--- config.mk ---
export PLATFORM = ihp-sg13g2
export DESIGN_NAME = fetch_stage
export DESIGN_NICKNAME = d
export VERILOG_FILES = /design/src/rtl/fetch_pkg.sv /design/src/rtl/if_skid_buf.sv /design/src/rtl/fetch_stage.sv
export SDC_FILE = /design/constraint.sdc
export NUM_CORES = 1
export LEC_CHECK = 0
export ABC_AREA = 1
export BUFFER_PORTS_ARGS = -buffer_cell sg13g2_buf_2
export CORE_MARGIN = 20
export CORE_UTILIZATION = 55
export CTS_BUF_LIST = sg13g2_buf_8
export DETAILED_ROUTE_END_ITERATION = 16
export PLACE_DENSITY = 0.86
export SLEW_MARGIN = 40
export SYNTH_ARGS = -nofsm -noshare
export SYNTH_HDL_FRONTEND = slang
export SYNTH_SLANG_ARGS = --single-unit
--- constraint.sdc ---
create_clock -name clk -period 1.6 [get_ports clk]
set_input_delay 0.24 -clock clk [delete_from_list [all_inputs] [get_ports clk]]
set_output_delay 0.24 -clock clk [all_outputs]
set_load 0.02 [all_outputs]
--- src/rtl/fetch_pkg.sv ---
// Shared types and opcode-field constants for the instruction-fetch stage.
// No logic of its own; imported by fetch_stage and if_skid_buf.
package fetch_pkg;

    typedef enum logic [1:0] {
        IDLE = 2'd0,
        REQ  = 2'd1,
        WAIT = 2'd2
    } fetch_state_t;

    localparam int OPC_LSB   = 26;
    localparam int OPC_W     = 6;
    localparam int OPC_EXT_W = 8;

    function automatic logic [OPC_EXT_W-1:0] opc_ext(input logic [OPC_W-1:0] field);
        return {{(OPC_EXT_W-OPC_W){1'b0}}, field};
    endfunction

endpackage

--- src/rtl/if_skid_buf.sv ---
// Output register plus one-entry skid for fetched instructions; a response lands one cycle later.
// Holds output while i_out_rdy=0; a second response parks in the skid and drains on the next transfer.
module if_skid_buf
    import fetch_pkg::*;
#(
    parameter int DAT_W = 64
) (
    input  logic             clk,
    input  logic             rst_n,
    input  logic             i_in_vld,
    input  logic [DAT_W-1:0] i_in_dat,
    input  logic             i_flush,
    input  logic             i_out_rdy,
    output logic             o_out_vld,
    output logic [DAT_W-1:0] o_out_dat,
    output logic             o_skid_full
);

    logic             r_out_vld;
    logic [DAT_W-1:0] r_out_dat;
    logic             r_skid_vld;
    logic [DAT_W-1:0] r_skid_dat;
    logic             w_xfer;

    assign w_xfer = r_out_vld & i_out_rdy;

    always_ff @(posedge clk or negedge rst_n) begin
        if (!rst_n) begin
            r_out_vld  <= 1'b0;
            r_out_dat  <= '0;
            r_skid_vld <= 1'b0;
            r_skid_dat <= '0;
        end else if (i_flush) begin
            // a transfer in this cycle still completes; only the valids drop
            r_out_vld  <= 1'b0;
            r_skid_vld <= 1'b0;
        end else if (w_xfer) begin
            if (r_skid_vld) begin
                r_out_dat  <= r_skid_dat;
                r_skid_vld <= i_in_vld;
                if (i_in_vld) begin
                    r_skid_dat <= i_in_dat;
                end
            end else if (i_in_vld) begin
                r_out_dat <= i_in_dat;
            end else begin
                r_out_vld <= 1'b0;
            end
        end else if (!r_out_vld) begin
            if (i_in_vld) begin
                r_out_vld <= 1'b1;
                r_out_dat <= i_in_dat;
            end
        end else if (i_in_vld) begin
            r_skid_vld <= 1'b1;
            r_skid_dat <= i_in_dat;
        end
    end

    assign o_out_vld   = r_out_vld;
    assign o_out_dat   = r_out_dat;
    assign o_skid_full = r_skid_vld;

endmodule

--- src/rtl/fetch_stage.sv ---
// Instruction fetch: single-outstanding imem requests, redirect kill of stale fetches, valid/ready to decode.
// Latency one cycle from imem_rvalid to if_valid; stalls fetching while the skid is full. FETCH_STAT_EN adds fetch_cnt.
module fetch_stage
    import fetch_pkg::*;
#(
    parameter int                ADDR_W   = 32,
    parameter int                INSTR_W  = 32,
    parameter logic [ADDR_W-1:0] RESET_PC = '0,
    parameter int                PC_STEP  = 4
) (
    input  logic                 clk,
    input  logic                 rst_n,
    output logic                 imem_req,
    output logic [ADDR_W-1:0]    imem_addr,
    input  logic                 imem_ack,
    input  logic                 imem_rvalid,
    input  logic [INSTR_W-1:0]   imem_rdata,
    input  logic                 redirect_valid,
    input  logic [ADDR_W-1:0]    redirect_pc,
    input  logic                 id_ready,
    output logic                 if_valid,
    output logic [INSTR_W-1:0]   if_instr,
    output logic [ADDR_W-1:0]    if_pc,
    output logic [OPC_EXT_W-1:0] if_opcode,
    output logic [15:0]          fetch_cnt
);

    localparam int DAT_W = INSTR_W + ADDR_W;

    fetch_state_t      r_state;
    fetch_state_t      w_state_nxt;
    logic [ADDR_W-1:0] r_pc;
    logic [ADDR_W-1:0] w_pc_nxt;
    logic [ADDR_W-1:0] r_addr;
    logic [ADDR_W-1:0] r_req_addr;
    logic              r_kill;
    logic              w_kill_nxt;
    logic              w_imem_req;
    logic              w_resp;
    logic              w_to_skid;
    logic              w_skid_full;
    logic [DAT_W-1:0]  w_out_dat;

    assign w_resp    = (r_state == WAIT) & imem_rvalid & ~r_kill & ~redirect_valid;
    assign w_to_skid = w_resp & if_valid & ~id_ready;

    always_comb begin
        w_state_nxt = r_state;
        w_pc_nxt    = r_pc;
        w_kill_nxt  = r_kill;
        w_imem_req  = 1'b0;
        case (r_state)
            IDLE: begin
                if (!w_skid_full) begin
                    w_state_nxt = REQ;
                end
            end
            REQ: begin
                w_imem_req = 1'b1;
                if (imem_ack) begin
                    w_state_nxt = WAIT;
                    if (!r_kill) begin
                        w_pc_nxt = r_pc + ADDR_W'(PC_STEP);
                    end
                end
            end
            WAIT: begin
                if (imem_rvalid) begin
                    // skip IDLE when the skid stays empty, keeping 2 cycles per fetch
                    w_state_nxt = w_to_skid ? IDLE : REQ;
                    w_kill_nxt  = 1'b0;
                end
            end
            default: begin
                w_state_nxt = IDLE;
            end
        endcase
        if (redirect_valid) begin
            w_pc_nxt = redirect_pc;
            if ((r_state == REQ) || ((r_state == WAIT) && !imem_rvalid)) begin
                w_kill_nxt = 1'b1;
            end
        end
    end

    always_ff @(posedge clk or negedge rst_n) begin
        if (!rst_n) begin
            r_state    <= IDLE;
            r_pc       <= RESET_PC;
            r_addr     <= RESET_PC;
            r_req_addr <= '0;
            r_kill     <= 1'b0;
        end else begin
            r_state <= w_state_nxt;
            r_pc    <= w_pc_nxt;
            r_kill  <= w_kill_nxt;
            // address is frozen while a request is presented, even across a redirect
            if (r_state != REQ) begin
                r_addr <= w_pc_nxt;
            end
            if ((r_state == REQ) && imem_ack) begin
                r_req_addr <= r_addr;
            end
        end
    end

    assign imem_req  = w_imem_req;
    assign imem_addr = r_addr;

    if_skid_buf #(
        .DAT_W (DAT_W)
    ) u_skid (
        .clk         (clk),
        .rst_n       (rst_n),
        .i_in_vld    (w_resp),
        .i_in_dat    ({imem_rdata, r_req_addr}),
        .i_flush     (redirect_valid),
        .i_out_rdy   (id_ready),
        .o_out_vld   (if_valid),
        .o_out_dat   (w_out_dat),
        .o_skid_full (w_skid_full)
    );

    assign if_instr  = w_out_dat[DAT_W-1:ADDR_W];
    assign if_pc     = w_out_dat[ADDR_W-1:0];
    assign if_opcode = opc_ext(if_instr[OPC_LSB +: OPC_W]);

`ifdef FETCH_STAT_EN
    logic [15:0] r_fetch_cnt;
    logic        w_xfer;

    assign w_xfer = if_valid & id_ready;

    always_ff @(posedge clk or negedge rst_n) begin
        if (!rst_n) begin
            r_fetch_cnt <= '0;
        end else if (w_xfer) begin
            r_fetch_cnt <= r_fetch_cnt + 16'd1;
        end
    end

    assign fetch_cnt = r_fetch_cnt;
`else
    assign fetch_cnt = '0;
`endif

endmodule
* After elaboration in Yosys (flattened, before gate mapping)
Index checks and enable logic that the tools add are counted.
** Word-level totals
- Flip-flop bits (word level) :: 229
- Bits of input ports :: 70
- Output and inout bits :: 122
- Word-level logic and storage cells :: 75
** Cells by class
- $add $sub $neg :: 1
- Equal/unequal tests :: 10
- Muxes and demuxes :: 33
- Bitwise operators :: 9
- Reduce and logical (&&, ||, !) cells :: 13
** Operator list (number)
- 64-bit 2-to-1 mux :: 8
- 32-bit 2-to-1 mux :: 4
- 32-bit by 3-bit adder with 32-bit output (second input constant) :: 1
- 1-bit 2-to-1 mux :: 17
- 2-bit inequality test (second input constant) :: 4
- 1-bit bitwise AND :: 6
- 2-bit 2-to-1 mux :: 3
- 3-bit inequality test (second input constant) :: 2
- 2-bit one-hot mux with 3 select lines :: 1
- 2-bit AND reduction :: 3
- 3-bit AND reduction :: 2
- 3-bit nonzero test :: 2
- 2-bit by 1-bit inequality test with 1-bit output (second input constant) :: 2
- 1-bit inverter :: 3
- 2-bit by 1-bit == test with 1-bit output (second input constant) :: 1
- 2-bit == test (second input constant) :: 1
- 1-bit logical AND :: 2
- 2-bit zero test :: 1
- 2-bit nonzero test :: 1
- 1-bit zero test :: 1
- 1-bit logical OR :: 1

* Longest topological paths before layout
Gate-level depths: netlist (run 1).
- Word-level depth :: 9
- Gate-level depth with buffers :: 13
- Gate-level depth less buffers :: 12

* Modules after synthesis
A second synthesis (run 1) with hierarchy kept.
** Unflattened totals
- Cell total of the unflattened synthesis :: 1296
- Area, all modules :: 20571.6 µm²
** By module, submodules not included
- if_skid_buf :: instances 1, cells an instance 841, area an instance 12337.9 µm², seq. area each 6368.5 µm²
- fetch_stage :: instances 1, cells an instance 455, area an instance 8233.7 µm², seq. area each 4849.9 µm²

* Least setup slack after synthesis (run 1)
Ideal clock, no wire load.
- Kind :: reg-to-reg
- Start point :: register u_skid.r_out_vld (netlist: u_skid.o_out_vld)
- End point :: register u_skid.r_out_dat[38] (netlist: u_skid.o_out_dat[38])
- Library setup time :: 122 ps
- Data arrival time :: 1109 ps
- Required time :: 1478 ps
- Slack :: 369 ps
- Cell stages (with the launch flop) :: 9
- Path buffers :: 3
- Clock period less this slack :: 1231 ps
- Cells stage by stage :: dfrbpq_1 > inv_1 > nor3_1 > buf_2 > nand2_1 > a22oi_1 > buf_2 > buf_4 > mux2_1
** On the way
- Word-level cells in the longest chain between the ends :: 3
- Elaborated cells between the ends (all ways) :: 4
- Classes of those cells :: eq/ne (1); mux (1); bitwise (1); reduce/logical (1)
** Ends and longest elaborated chain
- start: declaration :: RTL line if_skid_buf.sv:19 : logic r_out_vld;
- start signal: assignment :: RTL line if_skid_buf.sv:29 : r_out_vld <= 1'b0;
- start signal: assignment :: RTL line if_skid_buf.sv:35 : r_out_vld <= 1'b0;
- start signal: assignment :: RTL line if_skid_buf.sv:47 : r_out_vld <= 1'b0;
- 1-bit bitwise AND :: RTL line if_skid_buf.sv:25 : assign w_xfer = r_out_vld & i_out_rdy;
- 2-bit inequality test (no line)
- 2-bit AND reduction (no line)
- end signal: assignment :: RTL line if_skid_buf.sv:39 : r_out_dat <= r_skid_dat;
- end signal: assignment :: RTL line if_skid_buf.sv:45 : r_out_dat <= i_in_dat;
- end signal: assignment :: RTL line if_skid_buf.sv:52 : r_out_dat <= i_in_dat;
- end: declaration :: RTL line if_skid_buf.sv:20 : logic [DAT_W-1:0] r_out_dat;
Parallel ways exist; a longest one is shown, timed or not.
A chain may end at the register's enable or synchronous reset.

* Worst setup path after layout (run 1)
- Start point :: register r_state[1]
- End point :: register u_skid.r_out_dat[35] (netlist: u_skid.o_out_dat[35])
** On the way
- Word-level cells in the longest chain between the ends :: 7
- Elaborated cells between the ends (all ways) :: 8
- Classes of those cells :: eq/ne (1); mux (4); bitwise (3)
** Ends and longest elaborated chain
- start: declaration :: RTL line fetch_stage.sv:30 : fetch_state_t r_state;
- start signal: assignment :: RTL line fetch_stage.sv:94 : r_state <= w_state_nxt;
- 2-bit == test * :: RTL line fetch_stage.sv:44 : assign w_resp = (r_state == WAIT) & imem_rvalid & ~r_kill & ~redirect_valid;
- 1-bit bitwise AND * (3 in a row) :: RTL line fetch_stage.sv:44
- 64-bit 2-to-1 mux *
- 64-bit 2-to-1 mux (on tied branches)
- 64-bit 2-to-1 mux *
Every way passes the cells marked *; elsewhere a longest branch is shown, timed or not. The select of a mux whose other input is x is not followed.

==> results by group, run 1 <==
Timing
  • Worst Tran Pin Value: 0.287 ns
  • Final worst-path cycle share: 94.5%
  • Max-Slew Margin vs Limit: 88.5%
  • Final Skew: 0.00987 ns
  • Max-fanout violation count: 0
  • Final worst path period need: 1.51 ns
  • Number of failing setup endpoints in the final timing report: 0
  • Maximum clock rate: 662 MHz
  • Worst hold slack: 0.135 ns
  • Hold violation count in the final report: 0
  • Setup slack after layout: 0.0884 ns
  • Sum Neg Setup Slack: 0 ns
  • Number of pins with negative max-slew slack in the final report: 0

Synth
  • Yosys synthesis warning count: 1
  • Synthesized area per cell: 16.9 um2
  • Cell area after technology mapping: 19100 um2
  • Count of distinct cell types in the synthesized netlist: 30
  • Number of storage elements in the synthesis netlist: 229
  • Gate Count Post-Synth: 1129
  • Seq/Total Area, Yosys: 58.8%

Power and ir drop
  • Max rail drop VDD: 0.00900 V
  • PD cells: 746 nW/um2
  • Leakage power total: 863 nW

Final layout
  • Post-Layout Cell Count: 1433
  • Final cell area excluding filler cells: 22300 um2
  • Area added between synthesis and finish: 17.0%
  • Ratio of cells with drive above 1 in the final layout: 18.1%
  • Final-stage net count: 1501
  • Count of inserted antenna diode cells: 0

Placement
  • Placed cells: 1389
  • Count of input and output buffers: 173
  • Placement-stage worst setup slack: 0.0206 ns
  • Weighted congestion reported at the end of routability-driven placement: 0.567
  • Post-detailed-placement cell area: 21300 um2
  • HPWL after detailed placement: 29300 um

Worst setup path
  • Critical path depth in cells: 10
  • Source of the critical timing path: r_state[1]$_DFFE_PN0P_
  • Minimum setup slack among reg-to-reg paths: 0.09 ns
  • Worst endpoint data arrival time: 1.66 ns
  • Worst reg2reg startpoint: r_state[1]$_DFFE_PN0P_
  • Bufs and invs on worst path: 5
  • Element type at the critical path end: flop
  • Critical path fanouts, max: 8
  • Family of cells with the greatest summed delay on the critical path: buffers and inverters
  • End point of the critical path: u_skid.o_out_dat[35]$_DFFE_PN0P_
  • Most repeated library cell on the critical path: inv_1
  • Chain of cells forming the critical path: nand3_1 > nor2_1 > inv_1 > nor2_2 > inv_1 > a22oi_1 > buf_8 > buf_2 > buf_1 > mux2_1
  • Endpoint of the worst-slack reg-to-reg timing path: u_skid.o_out_dat[35]$_DFFE_PN0P_
  • Worst Path Class, Setup: reg2reg
  • Cell with the largest stage delay on the worst path: dfrbpq_1
  • FF-to-FF path depth: 10
  • Req. time, crit path: 1.75 ns
  • Crit path largest cell delay: 0.23 ns
  • Startpoint Class: flop

CTS
  • Post-CTS clock slew at the launch and capture registers of the worst setup and hold paths: 0.03 ns
  • Num Clock Sinks: 229
  • CTS tree: built
  • Maximum clock insertion buffer count: 3
  • Later-pin clock latency in the skew report: 0.27 ns
  • Cts-stage hold buffer count: 0
  • Total number of H-tree levels: 3
  • Cell at the root of the clock tree: buf_8
  • CTS Buf Count: 38

Hold path
  • Min-Delay Path Class: in2reg

Drt
  • Detailed-route wire length per cell: 25.2 um
  • Antenna violation net count after detailed routing: 0
  • Overall routed net length: 36100 um
  • 1st-iter DRT viols: 343
  • Vias per cell: 5.82
  • Residual DRC: 0
  • Vias post-DR: 8347
  • Pre-antenna DRT Iters: 5

Floorplan
  • Standard-cell rows: 48
  • I/O pin count: 192
  • Core Region: 33700 um2
  • Floorplan die width: 226 um
  • DIE HEIGHT: 226 um
  • Well-Tap Cells: 0
  • Initial core utilization: 56.6%
  • Die Outline Area: 51200 um2

Run status
  • Status: complete, no violations

Job
  • Maxcap violations: 0

GRT
  • Global route overflow: 0
  • Number of antenna violations at the first check in global routing: 0
  • Global Route Usage Sum: 9.20%
  • Largest net degree at the start of global routing: 9
  • Global-route wire length before repair: 55700 um
  • Number of global-route vias before repair: 8359
==> per-layer routing <==
| layer | global-route usage, % | routed length, um |
|---|---|---|
| Metal5 | 0 | 0 |
| Metal4 | 0.257 | 1240 |
| Metal3 | 15.4 | 16700 |
| Metal2 | 21.8 | 18200 |
==> per-stage QoR <==
stage | util, % | power (mW)
4_1_cts | 66.2 | 16.8
5_1_grt | 66.3 | 17.4
3_5_place_dp | 63.3 | 13.5
3_3_place_gp | 63.3 | 13.4
2_1_floorplan | - | 11.9
6_report | 66.3 | 16.7
==> cells in the final DEF, fill, tap and decap left out <==
cell type / instances
dfrbpq_1: 229
buf_8: 47
a21oi_1: 108
a22oi_1: 33
inv_1: 110
buf_2: 190
nor2_2: 5
nand2_1: 127
tielo: 18
mux2_1: 51
nand3b_1: 1
nor3_2: 4
a21o_1: 1
buf_1: 136
nor3_1: 11
nor4_2: 1
nand3_1: 69
and2_1: 9
nor2b_1: 4
and3_1: 1
xnor2_1: 8
buf_4: 5
nor2_1: 150
nor2b_2: 1
nand2_2: 4
nand2b_1: 12
o21ai_1: 84
inv_2: 3
xor2_1: 5
nand4_1: 6
==> layout make-up <==
type | count | area (um2)
fillers | 1563 | 11400
repair buffers | 336 | 2900
flip-flops and latches | 229 | 11200
tie cells | 18 | 131
multi-input cells | 695 | 6480
inverters | 113 | 621
clock buffers | 42 | 991
==> cell usage after synthesis <==
master | n | area [um2]
buf_2 | 14 | 127
a22oi_1 | 33 | 358
and3_1 | 1 | 12.7
nor3_1 | 11 | 99.8
o21ai_1 | 84 | 762
nor2_2 | 5 | 54.4
dfrbpq_1 | 229 | 11200
a21oi_1 | 108 | 980
nand2b_1 | 12 | 109
nor2_1 | 150 | 1090
nand4_1 | 6 | 65.3
nor2b_2 | 1 | 12.7
inv_2 | 3 | 21.8
inv_1 | 110 | 599
buf_1 | 67 | 486
nor3_2 | 4 | 65.3
tielo | 1 | 7.26
a21o_1 | 1 | 12.7
nor2b_1 | 4 | 36.3
nand3b_1 | 1 | 12.7
nand2_2 | 4 | 43.5
nor4_1 | 1 | 10.9
xor2_1 | 5 | 72.6
mux2_1 | 51 | 925
xnor2_1 | 8 | 116
nand3_1 | 69 | 626
buf_4 | 8 | 116
and2_1 | 9 | 81.6
buf_8 | 2 | 47.2
nand2_1 | 127 | 922
==> sequential cells by signal, indices dropped and copies added, names as in the netlist <==
signal              cells
u_skid.r_skid_dat      64
r_state                 2
r_pc                   32
imem_addr              32
r_kill                  1
u_skid.o_out_dat       64
u_skid.o_out_vld        1
u_skid.o_skid_full      1
r_req_addr             32
==> kinds of logic (layout without fill, tap and decap cells) <==
family          after synthesis  after routing  share of synthesized area, %
mux                          51             51                          4.85
xor+xnor                     13             13                         0.988
compound gates              226            226                          11.1
other cells                   1             18                        0.0380
buf+inv                     204            491                          7.32
flops                       229            229                          58.8
simple gates                405            405                          17.0
==> how the worst min path moves through the flow <==
stage                                      startpoint                                 to  cells after the start
floorplan           u_skid.r_skid_dat[13]$_DFFE_PN0P_  u_skid.r_skid_dat[13]$_DFFE_PN0P_                      2
global placement     u_skid.r_skid_dat[0]$_DFFE_PN0P_   u_skid.r_skid_dat[0]$_DFFE_PN0P_                      2
detailed placement  u_skid.r_skid_dat[20]$_DFFE_PN0P_  u_skid.r_skid_dat[20]$_DFFE_PN0P_                      2
CTS                                          imem_ack             r_state[0]$_DFFE_PN0P_                      2
global route                                 imem_ack             r_state[0]$_DFFE_PN0P_                      2
finish                                       imem_ack             r_state[0]$_DFFE_PN0P_                      2
==> power breakdown <==
group	switching, mW	internal [mW]	total (mW)
Sequential	0.539	9.53	10.1
Combinational	1.98	1.30	3.28
Clock	1.38	1.93	3.32
==> what timing repair did <==
action | in CTS | in global routing
endpoints found under the setup margin | 0 | 11
gates resized for setup | 0 | 4
setup buffers | 0 | 2
Power figures use the tool's default switching activity.
==> inputs of run 2 (changes only) <==
--- a/config.mk
+++ b/config.mk
@@ -5,12 +5,12 @@
 export SDC_FILE = /design/constraint.sdc
 export NUM_CORES = 1
 export LEC_CHECK = 0
-export ABC_AREA = 1
 export BUFFER_PORTS_ARGS = -buffer_cell sg13g2_buf_2
 export CORE_MARGIN = 20
 export CORE_UTILIZATION = 55
 export CTS_BUF_LIST = sg13g2_buf_8
 export DETAILED_ROUTE_END_ITERATION = 16
+export HOLD_SLACK_MARGIN = 0.02
 export PLACE_DENSITY = 0.86
 export SLEW_MARGIN = 40
 export SYNTH_ARGS = -nofsm -noshare
==> run 2 against run 1 <==
Flip-flop and latch count unchanged. Clock skew decreased by 0.0019 ns. Count of clock-buffer cells in the layout unchanged. First-iteration DRC count decreased by 0.29%. Fmax increased by 1.8%. Critical path depth decreased by 3. Cell area decreased by 3.9%. Non-clock buffer count decreased by 17.
==> results by group, run 2 <==
Worst setup path
  • Startpoint Class: flop (unchanged)
  • Chain of cells forming the critical path: nand3b_1 > nor2_2 > inv_1 > nor3_2 > buf_8 > buf_1 > mux2_1 (was nand3_1 > nor2_1 > inv_1 > nor2_2 > inv_1 > a22oi_1 > buf_8 > buf_2 > buf_1 > mux2_1)
  • Critical path fanouts, max: 8 (unchanged)
  • Minimum setup slack among reg-to-reg paths: 0.11 ns (was 0.09 ns)
  • FF-to-FF path depth: 7 (was 10)
  • Worst Path Class, Setup: reg2reg (unchanged)
  • Req. time, crit path: 1.75 ns (about the same)
  • Crit path largest cell delay: 0.23 ns (about the same)
  • Worst reg2reg startpoint: r_state[0]$_DFFE_PN0P_ (was r_state[1]$_DFFE_PN0P_)
  • Element type at the critical path end: flop (unchanged)
  • Worst endpoint data arrival time: 1.64 ns (was 1.66 ns)
  • Cell with the largest stage delay on the worst path: dfrbpq_1 (unchanged)
  • Endpoint of the worst-slack reg-to-reg timing path: u_skid.r_skid_dat[22]$_DFFE_PN0P_ (was u_skid.o_out_dat[35]$_DFFE_PN0P_)

Hold path
  • Worst hold path startpoint: redirect_pc[23] (was imem_ack)
  • Worst-case hold path end point: r_pc[23]$_DFF_PN0_ (was r_state[0]$_DFFE_PN0P_)
  • Cell count of the worst hold path: 3 (was 2)
  • Min-Delay Path Class: in2reg (unchanged)

Power and ir drop
  • Int Power: 11.9 mW (was 12.8 mW)
  • Total power consumption of the routed design: 15.0 mW (was 16.7 mW)
  • Switching part of the total power: 20.8% (was 23.4%)
  • PD cells: 701 nW/um2 (was 746 nW/um2)
  • Combinational Power Share: 14.4% (was 19.7%)
  • Fraction of power consumed by sequential logic: 63.5% (was 60.4%)
  • Leakage power total: 846 nW (was 863 nW)
  • Net switching power: 3.13 mW (was 3.90 mW)
  • Share of power burned in the clock network: 22.1% (was 19.9%)
  • Max rail drop VDD: 0.0103 V (was 0.00900 V)

Synth
  • Number of storage elements in the synthesis netlist: 229 (unchanged)
  • Count of distinct cell types in the synthesized netlist: 32 (was 30)
  • Area contributors post-synth: dfrbpq_1 (60%), mux2_1 (12%), nand2_1 (4.6%) (was dfrbpq_1 (59%), nor2_1 (5.7%), a21oi_1 (5.1%))
  • Cell accounting for the most synthesized area: dfrbpq_1 (unchanged)
  • Area share of the largest cell type after synthesis: 60.3% (was 58.8%)
  • Top_reg_cell synth: dfrbpq_1 (unchanged)
  • Top-count cell post-synth: dfrbpq_1 (unchanged)
  • Synthesized area per cell: 21.1 um2 (was 16.9 um2)
  • Cell area after technology mapping: 18600 um2 (was 19100 um2)
  • Commonest cells in the synthesized netlist: dfrbpq_1 (229), mux2_1 (121), nand2_1 (119), o21ai_1 (84), a22oi_1 (65) (was dfrbpq_1 (229), nor2_1 (150), nand2_1 (127), inv_1 (110), a21oi_1 (108))
  • Gate Count Post-Synth: 883 (was 1129)
  • Yosys synthesis warning count: 1 (unchanged)
  • Seq/Total Area, Yosys: 60.3% (was 58.8%)

Final layout
  • Post-Layout Cell Count: 1169 (was 1433)
  • Most frequent cells in the layout: dfrbpq_1 (229), buf_2 (196), mux2_1 (121) (was dfrbpq_1 (229), buf_2 (190), nor2_1 (150))
  • Most common cell after layout, fill and taps aside: dfrbpq_1 (unchanged)
  • Final core area utilization: 65.9% (was 66.3%)
  • Count of inserted antenna diode cells: 0 (unchanged)
  • Area added between synthesis and finish: 15.5% (was 17.0%)
  • Ratio of cells with drive above 1 in the final layout: 21.9% (was 18.1%)
  • Final cell area excluding filler cells: 21500 um2 (was 22300 um2)
  • Final-stage net count: 1237 (was 1501)

Floorplan
  • I/O pin count: 192 (unchanged)
  • Core Region: 32600 um2 (was 33700 um2)
  • Well-Tap Cells: 0 (unchanged)
  • Floorplan die width: 224 um (was 226 um)
  • Die Outline Area: 50100 um2 (was 51200 um2)
  • Standard-cell rows: 47 (was 48)
  • DIE HEIGHT: 224 um (was 226 um)
  • Initial core utilization: 57.1% (was 56.6%)

Timing
  • Number of pins with negative max-slew slack in the final report: 0 (unchanged)
  • Sum Neg Setup Slack: 0 ns (unchanged)
  • Hold violation count in the final report: 0 (unchanged)
  • Final worst path period need: 1.49 ns (was 1.51 ns)
  • Final Skew: 0.00802 ns (was 0.00987 ns)
  • Worst hold slack: 0.142 ns (was 0.135 ns)
  • Max-Slew Margin vs Limit: 88.2% (was 88.5%)
  • Max-fanout violation count: 0 (unchanged)
  • Worst Tran Pin Value: 0.296 ns (was 0.287 ns)
  • Setup slack after layout: 0.115 ns (was 0.0884 ns)
  • Maximum clock rate: 673 MHz (was 662 MHz)
  • Number of failing setup endpoints in the final timing report: 0 (unchanged)
  • Final worst-path cycle share: 92.8% (was 94.5%)

Drt
  • Antenna violation net count after detailed routing: 0 (unchanged)
  • 1st-iter DRT viols: 342 (was 343)
  • Sum of routed wire segments on Metal2: 18900 um (was 18200 um)
  • Vias per cell: 6.36 (was 5.82)
  • Detail Route Metal3 WL: 15700 um (was 16700 um)
  • Routed length on Metal4: 1590 um (was 1240 um)
  • Overall routed net length: 36200 um (was 36100 um)
  • Vias post-DR: 7437 (was 8347)
  • Pre-antenna DRT Iters: 4 (was 5)
  • Residual DRC: 0 (unchanged)
  • Detailed-route wire length per cell: 31.0 um (was 25.2 um)

CTS
  • Post-CTS Setup Inserts: 0 (unchanged)
  • Post-CTS clock slew at the launch and capture registers of the worst setup and hold paths: 0.03 ns (about the same)
  • Later-pin clock latency in the skew report: 0.27 ns (about the same)
  • CTS tree: built (unchanged)
  • Cell at the root of the clock tree: buf_8 (unchanged)
  • CTS Buf Count: 38 (unchanged)
  • Maximum clock insertion buffer count: 3 (unchanged)
  • Total number of H-tree levels: 3 (unchanged)
  • Num Clock Sinks: 229 (unchanged)

GRT
  • Metal2 Resource Use GR: 23.1% (was 21.8%)
  • Most Crowded Layer GR: Metal2 (unchanged)
  • Largest net degree at the start of global routing: 9 (unchanged)
  • Metal4 GRT Util: 0.877% (was 0.257%)
  • Global route overflow: 0 (unchanged)
  • Number of antenna violations at the first check in global routing: 0 (unchanged)
  • Number of global-route vias before repair: 7703 (was 8359)
  • Global Route Usage Sum: 9.44% (was 9.20%)
  • Global-route wire length before repair: 55400 um (was 55700 um)
  • Metal3 global-route usage: 14.8% (was 15.4%)

Job
  • Maxcap violations: 0 (unchanged)

Placement
  • Placement-stage worst setup slack: 0.0888 ns (was 0.0206 ns)
  • Weighted congestion reported at the end of routability-driven placement: 0.570 (was 0.567)
  • Placed cells: 1127 (was 1389)
  • HPWL after detailed placement: 28600 um (was 29300 um)
  • Post-detailed-placement cell area: 20500 um2 (was 21300 um2)
  • Count of input and output buffers: 173 (unchanged)

Run status
  • Status: complete, no violations (unchanged)
## run 2: worst max-delay path, delay by kind of cell (launching register included)
| kind | cells | cell delay [ns] |
|---|---|---|
| simple gates | 3 | 0.54 |
| flops | 1 | 0.23 |
| mux | 1 | 0.21 |
| buf+inv | 3 | 0.37 |
## run 2: what timing repair did
item	in CTS	in global routing
hold buffers	0	0
setup endpoints to repair	0	30
resized for setup	0	2
## run 2: kinds of logic after synthesis
logic type      share of synthesized area (%)
simple gates                             11.0
flops                                    60.3
compound gates                           8.68
mux                                      11.8
buf+inv                                  5.81
xor+xnor                                 2.26
other cells                            0.0390
## run 2: worst max-delay path by stage
stage                                 from                                end  slack [ns]  depth (start not counted)
floorplan                r_pc[8]$_DFF_PN0_                 r_pc[30]$_DFF_PN0_        0.37                          7
global placement               imem_rvalid   u_skid.o_out_dat[37]$_DFFE_PN0P_        0.12                          8
detailed placement             imem_rvalid   u_skid.o_out_dat[37]$_DFFE_PN0P_        0.09                          8
CTS                 r_state[0]$_DFFE_PN0P_                           imem_req        0.07                          4
global route        r_state[1]$_DFFE_PN0P_   u_skid.o_out_dat[43]$_DFFE_PN0P_       -0.01                          7
finish              r_state[0]$_DFFE_PN0P_  u_skid.r_skid_dat[22]$_DFFE_PN0P_        0.11                          7
## run 2: area by class of cell
| type | instances | area [um2] |
|---|---|---|
| inverter | 10 | 54.4 |
| tie | 18 | 131 |
| clock buffer | 42 | 991 |
| timing repair buffer | 319 | 2770 |
| multi-input combinational | 551 | 6300 |
| sequential | 229 | 11200 |
| fill | 1474 | 11100 |
## run 2: power by group through the flow
stage          Sequential [mW]  Combinational [mW]  Clock, mW
2_1_floorplan             9.61                1.21          0
3_3_place_gp              9.58                2.09          0
3_5_place_dp              9.62                2.14          0
4_1_cts                   9.56                2.17       3.35
5_1_grt                   9.65                2.35       3.55
6_report                  9.55                2.17       3.32
## run 2: per-layer routing
metal   share of wire [%]  vias to the layer above
Metal5             0.0083                        -
Metal4                4.4                        4
Metal3                 43                      204
Metal2                 52                     3387
Metal1                  -                     3842
